[config.mk]
export PLATFORM = ihp-sg13g2
export DESIGN_NAME = pc_sequencer
export DESIGN_NICKNAME = d
export VERILOG_FILES = /design/src/rtl/pc_sequencer.sv
export SDC_FILE = /design/constraint.sdc
export NUM_CORES = 1
export LEC_CHECK = 0
export BUFFER_PORTS_ARGS = -buffer_cell sg13g2_buf_2
export CORE_ASPECT_RATIO = 1.5
export CORE_MARGIN = 25
export CORE_UTILIZATION = 40
export CTS_CLUSTER_DIAMETER = 120
export DETAILED_ROUTE_END_ITERATION = 10
export GPL_TIMING_DRIVEN = 1
export SYNTH_ARGS = -nofsm -noshare
export SYNTH_HDL_FRONTEND = slang
export SYNTH_SLANG_ARGS = --single-unit
[constraint.sdc]
create_clock -name clk -period 2.1 [get_ports clk]
set_input_delay 0.42 -clock clk [delete_from_list [all_inputs] [get_ports clk]]
set_output_delay 0.42 -clock clk [all_outputs]
set_load 0.02 [all_outputs]
[src/rtl/pc_sequencer.sv]
// pc_sequencer -- multi-cycle instruction address sequencer.
//
// Walks a step counter through 0..STEPS-1 once per instruction. The last
// step is the commit cycle: i_addr moves on to the next sequential address
// or to a branch target. Branch requests may arrive on any cycle (stalled
// or not) and are held in a single pending slot until the next commit; a
// newer request overwrites an older one.
//
// Optional feature: define PC_MISALIGN_TRAP_EN to discard committed branch
// targets that are not multiples of INC (misalign_err pulses instead of
// redirect). Without it, targets are applied as given and misalign_err = 0.
//
// Ports
//   clk            in   rising-edge clock
//   reset          in   asynchronous, active-low reset
//   stall          in   freezes step and i_addr while high
//   branch_taken   in   one-cycle branch request
//   branch_target  in   redirect address, valid with branch_taken
//   i_addr         out  current instruction address
//   step           out  current step index 0..STEPS-1
//   can_write      out  commit cycle flag (combinational)
//   redirect       out  one-cycle pulse after a branch was applied
//   misalign_err   out  one-cycle pulse after a misaligned branch was dropped

module pc_sequencer #(
  parameter int                ADDR_W    = 32,
  parameter int                STEPS     = 5,
  parameter int                INC       = 4,
  parameter logic [ADDR_W-1:0] RESET_VEC = '0
) (
  input  logic              clk,
  input  logic              reset,
  input  logic              stall,
  input  logic              branch_taken,
  input  logic [ADDR_W-1:0] branch_target,
  output logic [ADDR_W-1:0] i_addr,
  output logic [3:0]        step,
  output logic              can_write,
  output logic              redirect,
  output logic              misalign_err
);

  localparam logic [3:0]        LAST_STEP = 4'(STEPS - 1);
  localparam logic [ADDR_W-1:0] INC_V     = ADDR_W'(INC);

  logic [3:0]        step_q, step_d;
  logic [ADDR_W-1:0] addr_q, addr_d;
  logic              pend_q, pend_d;
  logic [ADDR_W-1:0] pend_tgt_q, pend_tgt_d;
  logic              redirect_q, redirect_d;

  logic              commit;
  logic              use_branch;
  logic [ADDR_W-1:0] apply_tgt;
  logic              misaligned;

  // A request on the commit cycle itself outranks the pending slot.
  assign commit     = (step_q == LAST_STEP) && !stall;
  assign use_branch = branch_taken || pend_q;
  assign apply_tgt  = branch_taken ? branch_target : pend_tgt_q;

`ifdef PC_MISALIGN_TRAP_EN
  localparam logic [ADDR_W-1:0] ALIGN_MASK = ADDR_W'(INC - 1);

  logic misalign_q, misalign_d;

  assign misaligned = (apply_tgt & ALIGN_MASK) != '0;
  assign misalign_d = commit && use_branch && misaligned;

  always_ff @(posedge clk or negedge reset) begin
    if (!reset) misalign_q <= 1'b0;
    else        misalign_q <= misalign_d;
  end

  assign misalign_err = misalign_q;
`else
  assign misaligned   = 1'b0;
  assign misalign_err = 1'b0;
`endif

  always_comb begin
    step_d     = step_q;
    addr_d     = addr_q;
    pend_d     = pend_q;
    pend_tgt_d = pend_tgt_q;
    redirect_d = 1'b0;

    if (!stall) begin
      step_d = (step_q == LAST_STEP) ? 4'd0 : step_q + 4'd1;
    end

    if (commit) begin
      // The pending slot is consumed by the commit even when the target is
      // dropped as misaligned, so a bad target never lingers.
      pend_d = 1'b0;
      if (use_branch && !misaligned) begin
        addr_d     = apply_tgt;
        redirect_d = 1'b1;
      end else begin
        addr_d = addr_q + INC_V;
      end
    end else if (branch_taken) begin
      pend_d     = 1'b1;
      pend_tgt_d = branch_target;
    end
  end

  always_ff @(posedge clk or negedge reset) begin
    if (!reset) begin
      step_q     <= 4'd0;
      addr_q     <= RESET_VEC;
      pend_q     <= 1'b0;
      pend_tgt_q <= '0;
      redirect_q <= 1'b0;
    end else begin
      step_q     <= step_d;
      addr_q     <= addr_d;
      pend_q     <= pend_d;
      pend_tgt_q <= pend_tgt_d;
      redirect_q <= redirect_d;
    end
  end

  assign i_addr    = addr_q;
  assign step      = step_q;
  assign can_write = commit;
  assign redirect  = redirect_q;

endmodule

==> Word-level counts from Yosys, hierarchy flattened <==
Index checks and enable logic that the tools add are counted.
{ "op_classes": {"n_reduce_logical": 4, "addsub": 2, "muxes": 7, "n_eq_ne": 1} }
{ "op_table": {"columns": ["cell", "n"], "rows": [
  ["2-to-1 mux 32 bit", 2],
  ["adder 32 x 3 -> 32 bit (second input constant)", 1],
  ["adder 4 x 1 -> 4 bit (second input constant)", 1],
  ["== test 4 x 3 -> 1 bit (second input constant)", 1],
  ["2-to-1 mux 1 bit", 4],
  ["2-to-1 mux 4 bit", 1],
  ["nonzero test 2 bit", 1],
  ["logical AND 1 bit", 1],
  ["zero test 1 bit", 1],
  ["logical OR 1 bit", 1]
]} }
{ "totals": {"wordCells": 19, "inputBits": 36, "out_inout_bits": 39, "register_bits": 70} }

==> Longest topological paths before layout <==
Gate-level depths: netlist of run 1.
{ "logic_depth": {"depth_word": 3, "ltp_mapped": 9, "depth_no_buf": 6} }

==> Least setup slack after synthesis of run 1 <==
No wires, ideal clock.
{ "synth_timing": {"path_kind": "input-to-output", "start": "input stall", "end": "output can_write", "required_ps": 1680, "path_buffers": 3, "path_stages": 6, "slack_ps": 564, "arrival_ps": 1116, "cell_sequence": "or2_1 -> or4_1 -> buf_1 -> inv_2 -> buf_2 -> buf_2"} }
{ "synth_between": {"elab_chain_len": 2} }
{ "synth_rtl": {"columns": ["item", "line", "text"], "rows": [
  ["start: declaration", "33", "input logic stall,"],
  ["zero test 1 bit", null, null],
  ["logical AND 1 bit", "58", "assign commit = (step_q == LAST_STEP) && !stall;"],
  ["end: declaration", "38", "output logic can_write,"]
]} }
Every way passes these cells.

==> Worst setup path after layout of run 1 <==
{ "layout_timing": {"start": "register step_q[2] (netlist: step[2])", "end": "output can_write"} }
{ "layout_between": {"elab_chain_len": 2} }
{ "layout_rtl": {"columns": ["item", "line", "text"], "rows": [
  ["start: declaration", "46", "logic [3:0] step_q, step_d;"],
  ["start signal: assignment", "116", "step_q <= step_d;"],
  ["== test 4 x 3 -> 1 bit", "58", null],
  ["logical AND 1 bit", "58", null]
]} }
Every way passes these cells.

==> impl_metrics.py, run 1 <==
metrics = {
    "sta": {
        "rsz0062_at_grt": "false",
        "min_period_ps": 1520,
        "setup_viol": 0,
        "fin_crit_sh_pct": 72.5,
        "worstMarginPinSlew_ps": 395,
        "worst_clock_skew_ps": 11.6,
        "slew_headroom_pct": 84.2,
        "hold_viol_final": 0,
        "fmax_mhz": 657,
        "drv_fanout": 1,
        "holdWs_ps": 289,
        "drv_slew": 0,
        "layout_setup_ws_ps": 577,
        "setup_tns_ps": 0,
    },
    "global_route": {
        "grt.overflow.total": 0,
        "track_usage_pct": 6.88,
        "grt_pass1_vias": 3612,
        "grt_pass1_wl_mm": 25.3,
        "grt_max_degree": 17,
        "grt_antenna_before_repair": 0,
    },
    "finish": {
        "finalNonFillerCells": 551,
        "antenna_cells": 0,
        "areaGrowthSynthToFinish_pct": 21.5,
        "final_layout_size_suffix_gt1_share_pct": 17.4,
        "final_nets": 579,
    },
    "floorplan": {
        "num_tap_cells": 0,
        "rows": 42,
        "die_h_um": 212,
        "io_pins": 75,
        "die_area_sq_um": 33600,
        "core_sq_um": 17100,
        "die_x_um": 158,
        "start_util_pct": 41.2,
    },
    "cts": {
        "cts.sinks": 70,
        "cts_root_buffer": "buf_8",
        "ctsHoldBuffers": 0,
        "post-cts-setup-buffer-count": 0,
        "h-tree-depth": 4,
        "numCtsBuffers": 17,
        "clock_path_buffers": 2,
        "cts_tree": "built",
        "clk_pin_slew_ps": 30,
        "cts_resized": 0,
        "clk_latency_ps": 300,
    },
    "yosys": {
        "ys_seq_area_share_pct": 48.8,
        "ys.flop_type": "dfrbpq_1",
        "synthCells": 436,
        "syn_nets": 472,
        "synth_warnings": 1,
        "synthDistinctLibCells": 30,
        "ys_seq_elements": 70,
        "syn_area_per_cell_sq_um": 16.1,
        "synth_area_sq_um": 7030,
    },
    "run_status": {
        "violations": "fanout limit",
        "outcome": "complete, but fails checks",
    },
    "setup_path": {
        "path_delay_family": "simple AND/OR/NAND/NOR gates",
        "worstPathRequired_ps": 1680,
        "critPathCaptureType": "output pin",
        "cp_cell_sequence": "inv_1 > or4_1 > inv_2 > buf_2",
        "worstPathArrival_ps": 1100,
        "crit_path_max_incr_delay_ps": 310,
        "cp_slowest_cell": "or4_1",
        "worst_setup_path_start_kind": "flip-flop",
        "critPathMaxFanout": 7,
        "path_class": "flip-flop to output pin",
        "critPathBufInv": 3,
    },
    "routing": {
        "antenna_left": 0,
        "vias_per_cell": 6.59,
        "wl_metal2_mm": 9.10,
        "drc": 0,
        "route.metal3.wl_mm": 6.80,
        "wl_mm": 16.6,
        "via_count": 3633,
        "first_pass_iters": 4,
        "drt_iter0_drc": 350,
        "wl_per_cell_um": 30.1,
        "wl_metal4_um": 645,
    },
    "power": {
        "powerDensity_nw_per_um2": 633,
        "finalPower_mw": 5.41,
        "power_leakage_nw": 579,
        "ir_drop_v": 0.00719,
    },
    "place": {
        "port-buffer-count": 73,
        "dpl_worst_slack_ps": 369,
        "gp_congestion": 0.491,
        "dp.cells": 524,
        "dp_hpwl_mm": 13.1,
    },
    "hold_path": {
        "min_path_type": "flip-flop to flip-flop",
    },
    "flow_run": {
        "cap_violations": 0,
    },
}
power breakdown:
group,switching [mW],total (mW),internal [mW]
clock network,0.474,1.63,1.15
logic,0.698,1.16,0.464
registers,0.275,2.61,2.34
logic make-up after synthesis:
kind of cell    count (synthesis)  share of synthesized area, %
compound gates                122                          17.1
xor+xnor                        2                         0.413
buf+inv                        80                          8.24
flops                          70                          48.8
mux                            33                          8.52
other cells                     1                         0.103
simple gates                  128                          16.8
routing by layer:
metal,global-route usage [%],share of wire [%]
Metal3,9.85,41
Metal4,0.0535,3.9
Metal2,18.5,55
Metal5,0,0.14
path summary, 6_finish.rpt:
check	startpoint	to	slack (ps)	cells past startpoint
max in group asynchronous	reset	pend_tgt_q[1]$_DFFE_PN0N_	1110	4
min reg2reg	pend_tgt_q[27]$_DFFE_PN0N_	pend_tgt_q[27]$_DFFE_PN0N_	290	2
max reg2reg	i_addr[3]$_DFFE_PN0P_	i_addr[27]$_DFFE_PN0P_	580	7
max	step[2]$_DFFE_PN0N_	can_write	580	4
min in group asynchronous	reset	i_addr[13]$_DFFE_PN0P_	340	1
min	pend_tgt_q[27]$_DFFE_PN0N_	pend_tgt_q[27]$_DFFE_PN0N_	290	2
worst reg2reg max path: cells and delay by family, from the launching register on:
| family | cells | stage delay, ps |
|---|---|---|
| AOI/OAI and AO/OA | 2 | 170 |
| buffers and inverters | 2 | 330 |
| DFF | 1 | 240 |
| and+or+nand+nor | 3 | 670 |
synth_stat cells (3+ instances only):
cell	count	area share, %
nor2_1	21	2.2
nand2_1	32	3.3
a22oi_1	29	4.5
and4_1	8	1.7
or4_1	3	0.62
buf_2	13	1.7
or2_1	4	0.52
a221oi_1	6	1.2
and3_1	3	0.54
and2_1	3	0.39
buf_1	22	2.3
mux2_1	33	8.5
inv_1	40	3.1
nand3b_1	3	0.54
o21ai_1	55	7.1
a21oi_1	29	3.7
nand3_1	15	1.9
nand2b_1	8	1.0
nand4_1	8	1.2
a21o_1	3	0.54
nor3_1	12	1.5
nor4_1	6	0.93
dfrbpq_1	70	49
registers in the layout (all words and copies together), names as in the netlist:
signal      count
pend_tgt_q     32
i_addr         32
step            4
pend_q          1
redirect        1
final cells by class:
class,instances,area (sq um)
flip-flops and latches,70,3430
clock buffers,17,749
clock inverters,10,54.4
fillers,1032,8530
repair buffers,127,1060
inverters,41,225
multi-input cells,285,3010
tie cells,1,7.26
cells in the final DEF (no fill, tap or decap):
cell type,Yosys,final
a21oi_1,29,29
nor4_1,6,6
nor2_1,21,21
o21ai_1,55,55
or2_1,4,4
or4_1,3,3
nor3_2,1,1
buf_2,13,77
nand3_1,15,15
buf_1,22,50
dfrbpq_1,70,70
and4_1,8,8
and3_1,3,3
nand2_1,32,32
inv_1,40,50
mux2_1,33,33
a21o_1,3,3
a221oi_1,6,6
nand2b_1,8,8
nor2b_1,1,1
nand4_1,8,8
nand3b_1,3,3
xnor2_1,2,2
a22oi_1,29,29
inv_2,1,1
nor3_1,12,12
buf_16,0,16
buf_8,2,1
and2_1,3,3
tielo,1,1
stage by stage:
| stage | utilization [%] | cell area, sq um |
|---|---|---|
| after CTS | 50.0 | 8540 |
| after floorplan | - | 7030 |
| after detailed placement | 45.3 | 7730 |
| final | 50.0 | 8540 |
| after global routing | 50.0 | 8540 |
| after global placement | 45.3 | 7730 |
(Power assumes the default switching activity.)
==> inputs of run 2 (changes only) <==
- ABC_AREA: unset -> 1
- clock period: 2.1 -> 1.4 ns (I/O delays scaled with it)
==> run 2 against run 1 <==
Against the previous run: the run ends with fanout limit, setup timing unresolved; clock skew shrank 4.2 ps; register-to-register slack lost 1200 ps; cell area rose by 0.38%; critical path depth is 11 higher; synthesized cell count decreased by 0.69%; sequential share of layout area is 0.090 points lower; first-iteration DRC count fell by 44%; critical endpoint is now i_addr[31]$_DFFE_PN0P_; largest cell class unchanged.
==> impl_metrics.py, run 2 <==
metrics = {
    "run_status": {
        "outcome": "complete, but fails checks",
        "violations": "fanout limit, setup timing",
    },
    "cts": {
        "cts_tree": "built",
        "clock_path_buffers": 2,
        "clk_pin_slew_ps": 30,
        "cts_root_buffer": "buf_8",
        "ctsHoldBuffers": 0,
        "numCtsBuffers": 17,
        "h-tree-depth": 4,
        "clk_latency_ps": 300,
        "cts.sinks": 70,
    },
    "setup_path": {
        "critPathMaxFanout": 4,
        "path_class": "flip-flop to flip-flop",
        "worstPathArrival_ps": 2210,
        "ff2ff_path_depth": 15,
        "worst_setup_path_start_kind": "flip-flop",
        "worstPathRequired_ps": 1570,
        "critPathCaptureType": "flip-flop",
    },
    "floorplan": {
        "core_sq_um": 15600,
        "io_pins": 75,
        "num_tap_cells": 0,
        "die_area_sq_um": 31600,
        "start_util_pct": 41.4,
        "die_h_um": 206,
        "die_x_um": 154,
        "rows": 40,
    },
    "power": {
        "powerDensity_nw_per_um2": 966,
        "finalPower_mw": 8.28,
        "ir_drop_v": 0.0124,
        "power_leakage_nw": 486,
    },
    "sta": {
        "rsz0062_at_grt": "true",
        "fin_crit_sh_pct": 145,
        "layout_setup_ws_ps": -636,
        "fmax_mhz": 491,
        "setup_tns_ps": -5650,
        "holdWs_ps": 214,
        "slew_headroom_pct": 91.1,
        "drv_fanout": 1,
        "hold_viol_final": 0,
        "min_period_ps": 2040,
        "drv_slew": 0,
        "setup_viol": 14,
        "worst_clock_skew_ps": 7.35,
        "worstMarginPinSlew_ps": 223,
    },
    "hold_path": {
        "min_path_type": "input port to flip-flop",
        "hold_depth": 2,
    },
    "finish": {
        "final_layout_size_suffix_gt1_share_pct": 20.7,
        "final_nets": 627,
        "fill_cells": 930,
        "areaGrowthSynthToFinish_pct": 32.6,
        "final_cell_mix": "buf_2 (89), buf_1 (71), dfrbpq_1 (67), inv_1 (63), nand2_1 (61)",
        "final_common_cell": "buf_2",
        "fin_area_sq_um": 8570,
        "antenna_cells": 0,
    },
    "routing": {
        "wl_per_cell_um": 23.9,
        "wl_metal2_mm": 9.00,
        "first_pass_iters": 4,
        "drc": 0,
        "via_count": 3334,
        "drt_iter0_drc": 196,
        "vias_per_cell": 5.52,
        "wl_metal4_um": 129,
        "route.metal3.wl_mm": 5.30,
        "wl_mm": 14.4,
        "antenna_left": 0,
    },
    "yosys": {
        "synth_area_leaders": "dfrbpq_1 (53%), o21ai_1 (7.7%), nand2_1 (7.2%)",
        "ys_seq_elements": 70,
        "synth_common_cells": "dfrbpq_1 (70), nand2_1 (64), o21ai_1 (55)",
        "synthDistinctLibCells": 23,
        "synth_warnings": 1,
        "synthCells": 433,
        "synth.top_cell.area_share_pct": 53.1,
        "yosysMostFrequentCell": "dfrbpq_1",
        "syn_nets": 469,
        "syn_area_per_cell_sq_um": 14.9,
        "synth_area_sq_um": 6460,
        "synth_top_area_cell": "dfrbpq_1",
        "ys_seq_area_share_pct": 53.1,
        "ys.flop_type": "dfrbpq_1",
    },
    "global_route": {
        "grt_pass1_vias": 3383,
        "track_usage_pct": 6.33,
        "grt_antenna_before_repair": 0,
        "grt_pass1_wl_mm": 22.3,
        "grt_max_degree": 17,
        "grt.overflow.total": 0,
    },
    "flow_run": {
        "cap_violations": 0,
    },
    "place": {
        "dp_hpwl_mm": 11.4,
        "dpl_worst_slack_ps": -642,
        "gp_congestion": 0.504,
        "port-buffer-count": 73,
        "placed_area_sq_um": 7670,
    },
}
## run 2: changes by cell type in the layout (fill, tap and decap cells not counted), sizes merged, moves of 4 or more
| cell | change |
|---|---|
| buf | +39 |
| nand2 | +32 |
| nor2 | +32 |
| mux2 | -28 |
| inv | +12 |
| a21oi | +10 |
| and4 | -8 |
| nor4 | -6 |
| a221oi | -5 |
| a22oi | -5 |
| nor3 | -5 |
| or2 | -4 |
## run 2: repair_timing
item                                    4_1_cts  5_1_grt
endpoints found under the setup margin       16       32
pin swaps                                     0        2
setup buffers                                 3       14
cloned                                        0        0
gates resized for setup                       2       14
## run 2: report_power, final
part           total, mW  switching (mW)  internal, mW
Clock               2.50           0.726          1.77
Sequential          3.89           0.260          3.63
Combinational       1.90            1.13         0.761
## run 2: layout make-up
class / instances / area, sq um / area share [%]
clock inverter: 10 / 54.4 / 0.635
multi-input combinational: 287 / 2600 / 30.3
sequential: 70 / 3430 / 40.1
inverter: 53 / 288 / 3.37
timing repair buffer: 161 / 1400 / 16.3
clock buffer: 22 / 786 / 9.17
tie: 1 / 7.26 / 0.0847
## run 2: critical path, stage by stage (launching register included)
cell and delay, ps:
dfrbpq_2 190, nand3_1 130, nor3_2 110, nand4_1 150
nor3_2 110, nand4_1 160, nor3_2 110, nand4_1 160
nor3_2 120, nand4_1 170, nor3_2 150, nand3_1 120
nand2_1 50, nand3_1 80, nand2_1 50, nand2_1 50
## run 2: path summary, 6_finish.rpt
path                                             from                         end  slack, ps
setup / recovery                i_addr[2]$_DFFE_PN0P_      i_addr[31]$_DFFE_PN0P_       -640
hold / removal                                  stall         step[1]$_DFFE_PN0N_        210
setup reg to reg                i_addr[2]$_DFFE_PN0P_      i_addr[31]$_DFFE_PN0P_       -640
hold reg to reg            pend_tgt_q[26]$_DFFE_PN0N_  pend_tgt_q[26]$_DFFE_PN0N_        290
max in group asynchronous                       reset      i_addr[13]$_DFFE_PN0P_        820
min in group asynchronous                       reset   pend_tgt_q[3]$_DFFE_PN0N_        250
## run 2: kinds of logic (layout without fill, tap and decap cells)
logic type	after synthesis	count (layout)	synth area share (%)
simple gates	155	155	19.3
xor+xnor	7	7	1.57
other cells	1	1	0.112
flops	70	70	53.1
compound gates	120	120	17.6
mux	5	5	1.40
buf+inv	75	246	6.93
## run 2: per-layer routing
| metal | GRT usage, % | vias to the layer above | share of wire [%] |
|---|---|---|---|
| Metal5 | 0 | - | 0 |
| Metal4 | 0 | 0 | 0.89 |
| Metal1 | - | 1827 | - |
| Metal2 | 18.1 | 1467 | 62 |
| Metal3 | 8.37 | 40 | 37 |
## run 2: through the flow
stage	utilization, %	instances
finish	54.9	604
floorplan	-	433
global placement	49.1	570
CTS	54.7	604
detailed placement	49.1	570
global route	54.9	604
==> inputs of run 3 (changes only) <==
- clock period: 1.4 -> 1.89 ns (I/O delays scaled with it)
==> run 3 against run 2 <==
Against the previous run: the flow still finishes with violations (fanout limit, setup timing); global-route usage up 0.10 points; critical path depth unchanged; flip-flop and latch count stayed put; fmax up 0.55%; non-clock buffer count decreased by 17; cell area down 2.2%; sequential share of layout area grew 0.92 points; power down 27%; largest cell class unchanged; highest routed layer unchanged.
==> impl_metrics.py, run 3 (same netlist as run 2, synthesis figures left out) <==
metrics = {
    "routing": {
        "drc": 0,
        "first_pass_iters": 4,
        "vias_per_cell": 5.67,
        "via_count": 3329,
        "wl_per_cell_um": 24.4,
        "antenna_left": 0,
        "wl_mm": 14.3,
        "drt_iter0_drc": 188,
    },
    "setup_path": {
        "worstPathRequired_ps": 2070,
        "rrSetupSlack_ps": -130,
        "reg2reg_from": "i_addr[2]$_DFFE_PN0P_",
        "ff2ff_path_depth": 15,
        "path_class": "flip-flop to flip-flop",
        "critPathMaxFanout": 4,
        "worst_setup_path_start_kind": "flip-flop",
        "worstPathArrival_ps": 2200,
        "critPathCaptureType": "flip-flop",
        "r2r_end": "i_addr[31]$_DFFE_PN0P_",
    },
    "floorplan": {
        "num_tap_cells": 0,
        "core_sq_um": 15600,
        "die_area_sq_um": 31600,
        "die_h_um": 206,
        "io_pins": 75,
        "rows": 40,
        "die_x_um": 154,
        "start_util_pct": 41.4,
    },
    "finish": {
        "final_layout_size_suffix_gt1_share_pct": 18.4,
        "finish.utilization_pct": 53.7,
        "final_nets": 610,
        "final_common_cell": "buf_2",
        "finalNonFillerCells": 587,
        "final_cell_mix": "buf_2 (75), buf_1 (73), dfrbpq_1 (67), nand2_1 (63), inv_1 (61)",
        "antenna_cells": 0,
        "fin_area_sq_um": 8380,
        "areaGrowthSynthToFinish_pct": 29.6,
    },
    "place": {
        "dpl_worst_slack_ps": -109,
        "dp_hpwl_mm": 11.3,
        "gp_congestion": 0.511,
        "dp.cells": 552,
        "port-buffer-count": 73,
        "placed_area_sq_um": 7480,
    },
    "sta": {
        "worstMarginPinSlew_ps": 357,
        "fin_crit_sh_pct": 107,
        "layout_setup_ws_ps": -135,
        "rsz0062_at_grt": "true",
        "holdWs_ps": 292,
        "fmax_mhz": 494,
        "hold_viol_final": 0,
        "setup_viol": 7,
        "slew_headroom_pct": 85.7,
        "drv_slew": 0,
        "min_period_ps": 2020,
        "drv_fanout": 1,
        "worst_clock_skew_ps": 8.90,
    },
    "cts": {
        "clk_latency_ps": 300,
        "h-tree-depth": 4,
        "cts.sinks": 70,
        "clk_pin_slew_ps": 30,
        "cts_tree": "built",
        "numCtsBuffers": 17,
        "ctsHoldBuffers": 0,
        "cts_root_buffer": "buf_8",
        "clock_path_buffers": 2,
    },
    "power": {
        "power_leakage_nw": 493,
        "ir_drop_v": 0.00629,
        "powerDensity_nw_per_um2": 724,
    },
    "global_route": {
        "grt.overflow.total": 0,
        "grt_pass1_wl_mm": 22.3,
        "track_usage_pct": 6.44,
        "grt_pass1_vias": 3323,
        "grt_max_degree": 17,
        "grt_antenna_before_repair": 0,
    },
    "run_status": {
        "violations": "fanout limit, setup timing",
        "outcome": "complete, but fails checks",
    },
    "flow_run": {
        "cap_violations": 0,
    },
    "hold_path": {
        "hold_end": "pend_tgt_q[23]$_DFFE_PN0N_",
        "min_path_type": "flip-flop to flip-flop",
        "hold_depth": 2,
        "hold_start": "pend_tgt_q[23]$_DFFE_PN0N_",
    },
}
==> run 3: final cells by class <==
| cell class | instances | area, sq um |
|---|---|---|
| Timing Repair Buffer | 144 | 1200 |
| Clock buffer | 22 | 786 |
| Multi-Input combinational cell | 287 | 2600 |
| Fill cell | 936 | 7230 |
| Tie cell | 1 | 7.26 |
| Sequential cell | 70 | 3430 |
| Inverter | 53 | 296 |
| Clock inverter | 10 | 54.4 |
==> run 3: worst max path at each step <==
stage / from / end / slack (ps)
2_1_floorplan: i_addr[2]$_DFFE_PN0P_ / i_addr[31]$_DFFE_PN0P_ / -500
4_1_cts: i_addr[2]$_DFFE_PN0P_ / i_addr[31]$_DFFE_PN0P_ / -160
3_3_place_gp: i_addr[2]$_DFFE_PN0P_ / i_addr[30]$_DFFE_PN0P_ / -40
5_1_grt: i_addr[2]$_DFFE_PN0P_ / i_addr[31]$_DFFE_PN0P_ / -360
6_report: i_addr[2]$_DFFE_PN0P_ / i_addr[31]$_DFFE_PN0P_ / -130
3_5_place_dp: i_addr[2]$_DFFE_PN0P_ / i_addr[30]$_DFFE_PN0P_ / -110
==> run 3: worst max-delay path, cell delays in order, from the launching register on <==
cell,delay [ps]
dfrbpq_2,180
nand3_1,130
nor3_2,120
nand4_1,170
nor3_2,120
nand4_1,170
nor3_2,110
nand4_1,160
nor3_2,110
nand4_1,160
nor3_2,140
nand3_1,140
nand2_1,60
nand3_1,70
nand2_1,40
nand2_1,40
==> run 3: repair_timing <==
item,in CTS,in global routing
setup endpoints to repair,7,10
setup buffers,3,1
gates resized for setup,9,0
pin swaps,2,0
==> run 3: per-stage QoR <==
| step | power [mW] | setup TNS, ps |
|---|---|---|
| final | 6.06 | -616 |
| after global routing | 6.37 | -2350 |
| after CTS | 6.13 | -734 |
| after detailed placement | 4.25 | -450 |
| after global placement | 4.21 | -97.0 |
| after floorplan | 3.65 | -3110 |
==> run 3: power by group <==
part	switching [mW]	internal, mW
Combinational	0.787	0.513
Sequential	0.229	2.69
Clock	0.536	1.31
Total	1.55	4.51
==> run 3: layer usage <==
metal,up-vias,wire length (um),GRT usage [%]
Metal3,57,5480,8.58
Metal2,1488,8600,18.3
Metal5,-,0,0
Metal4,0,235,0
Metal1,1784,-,-
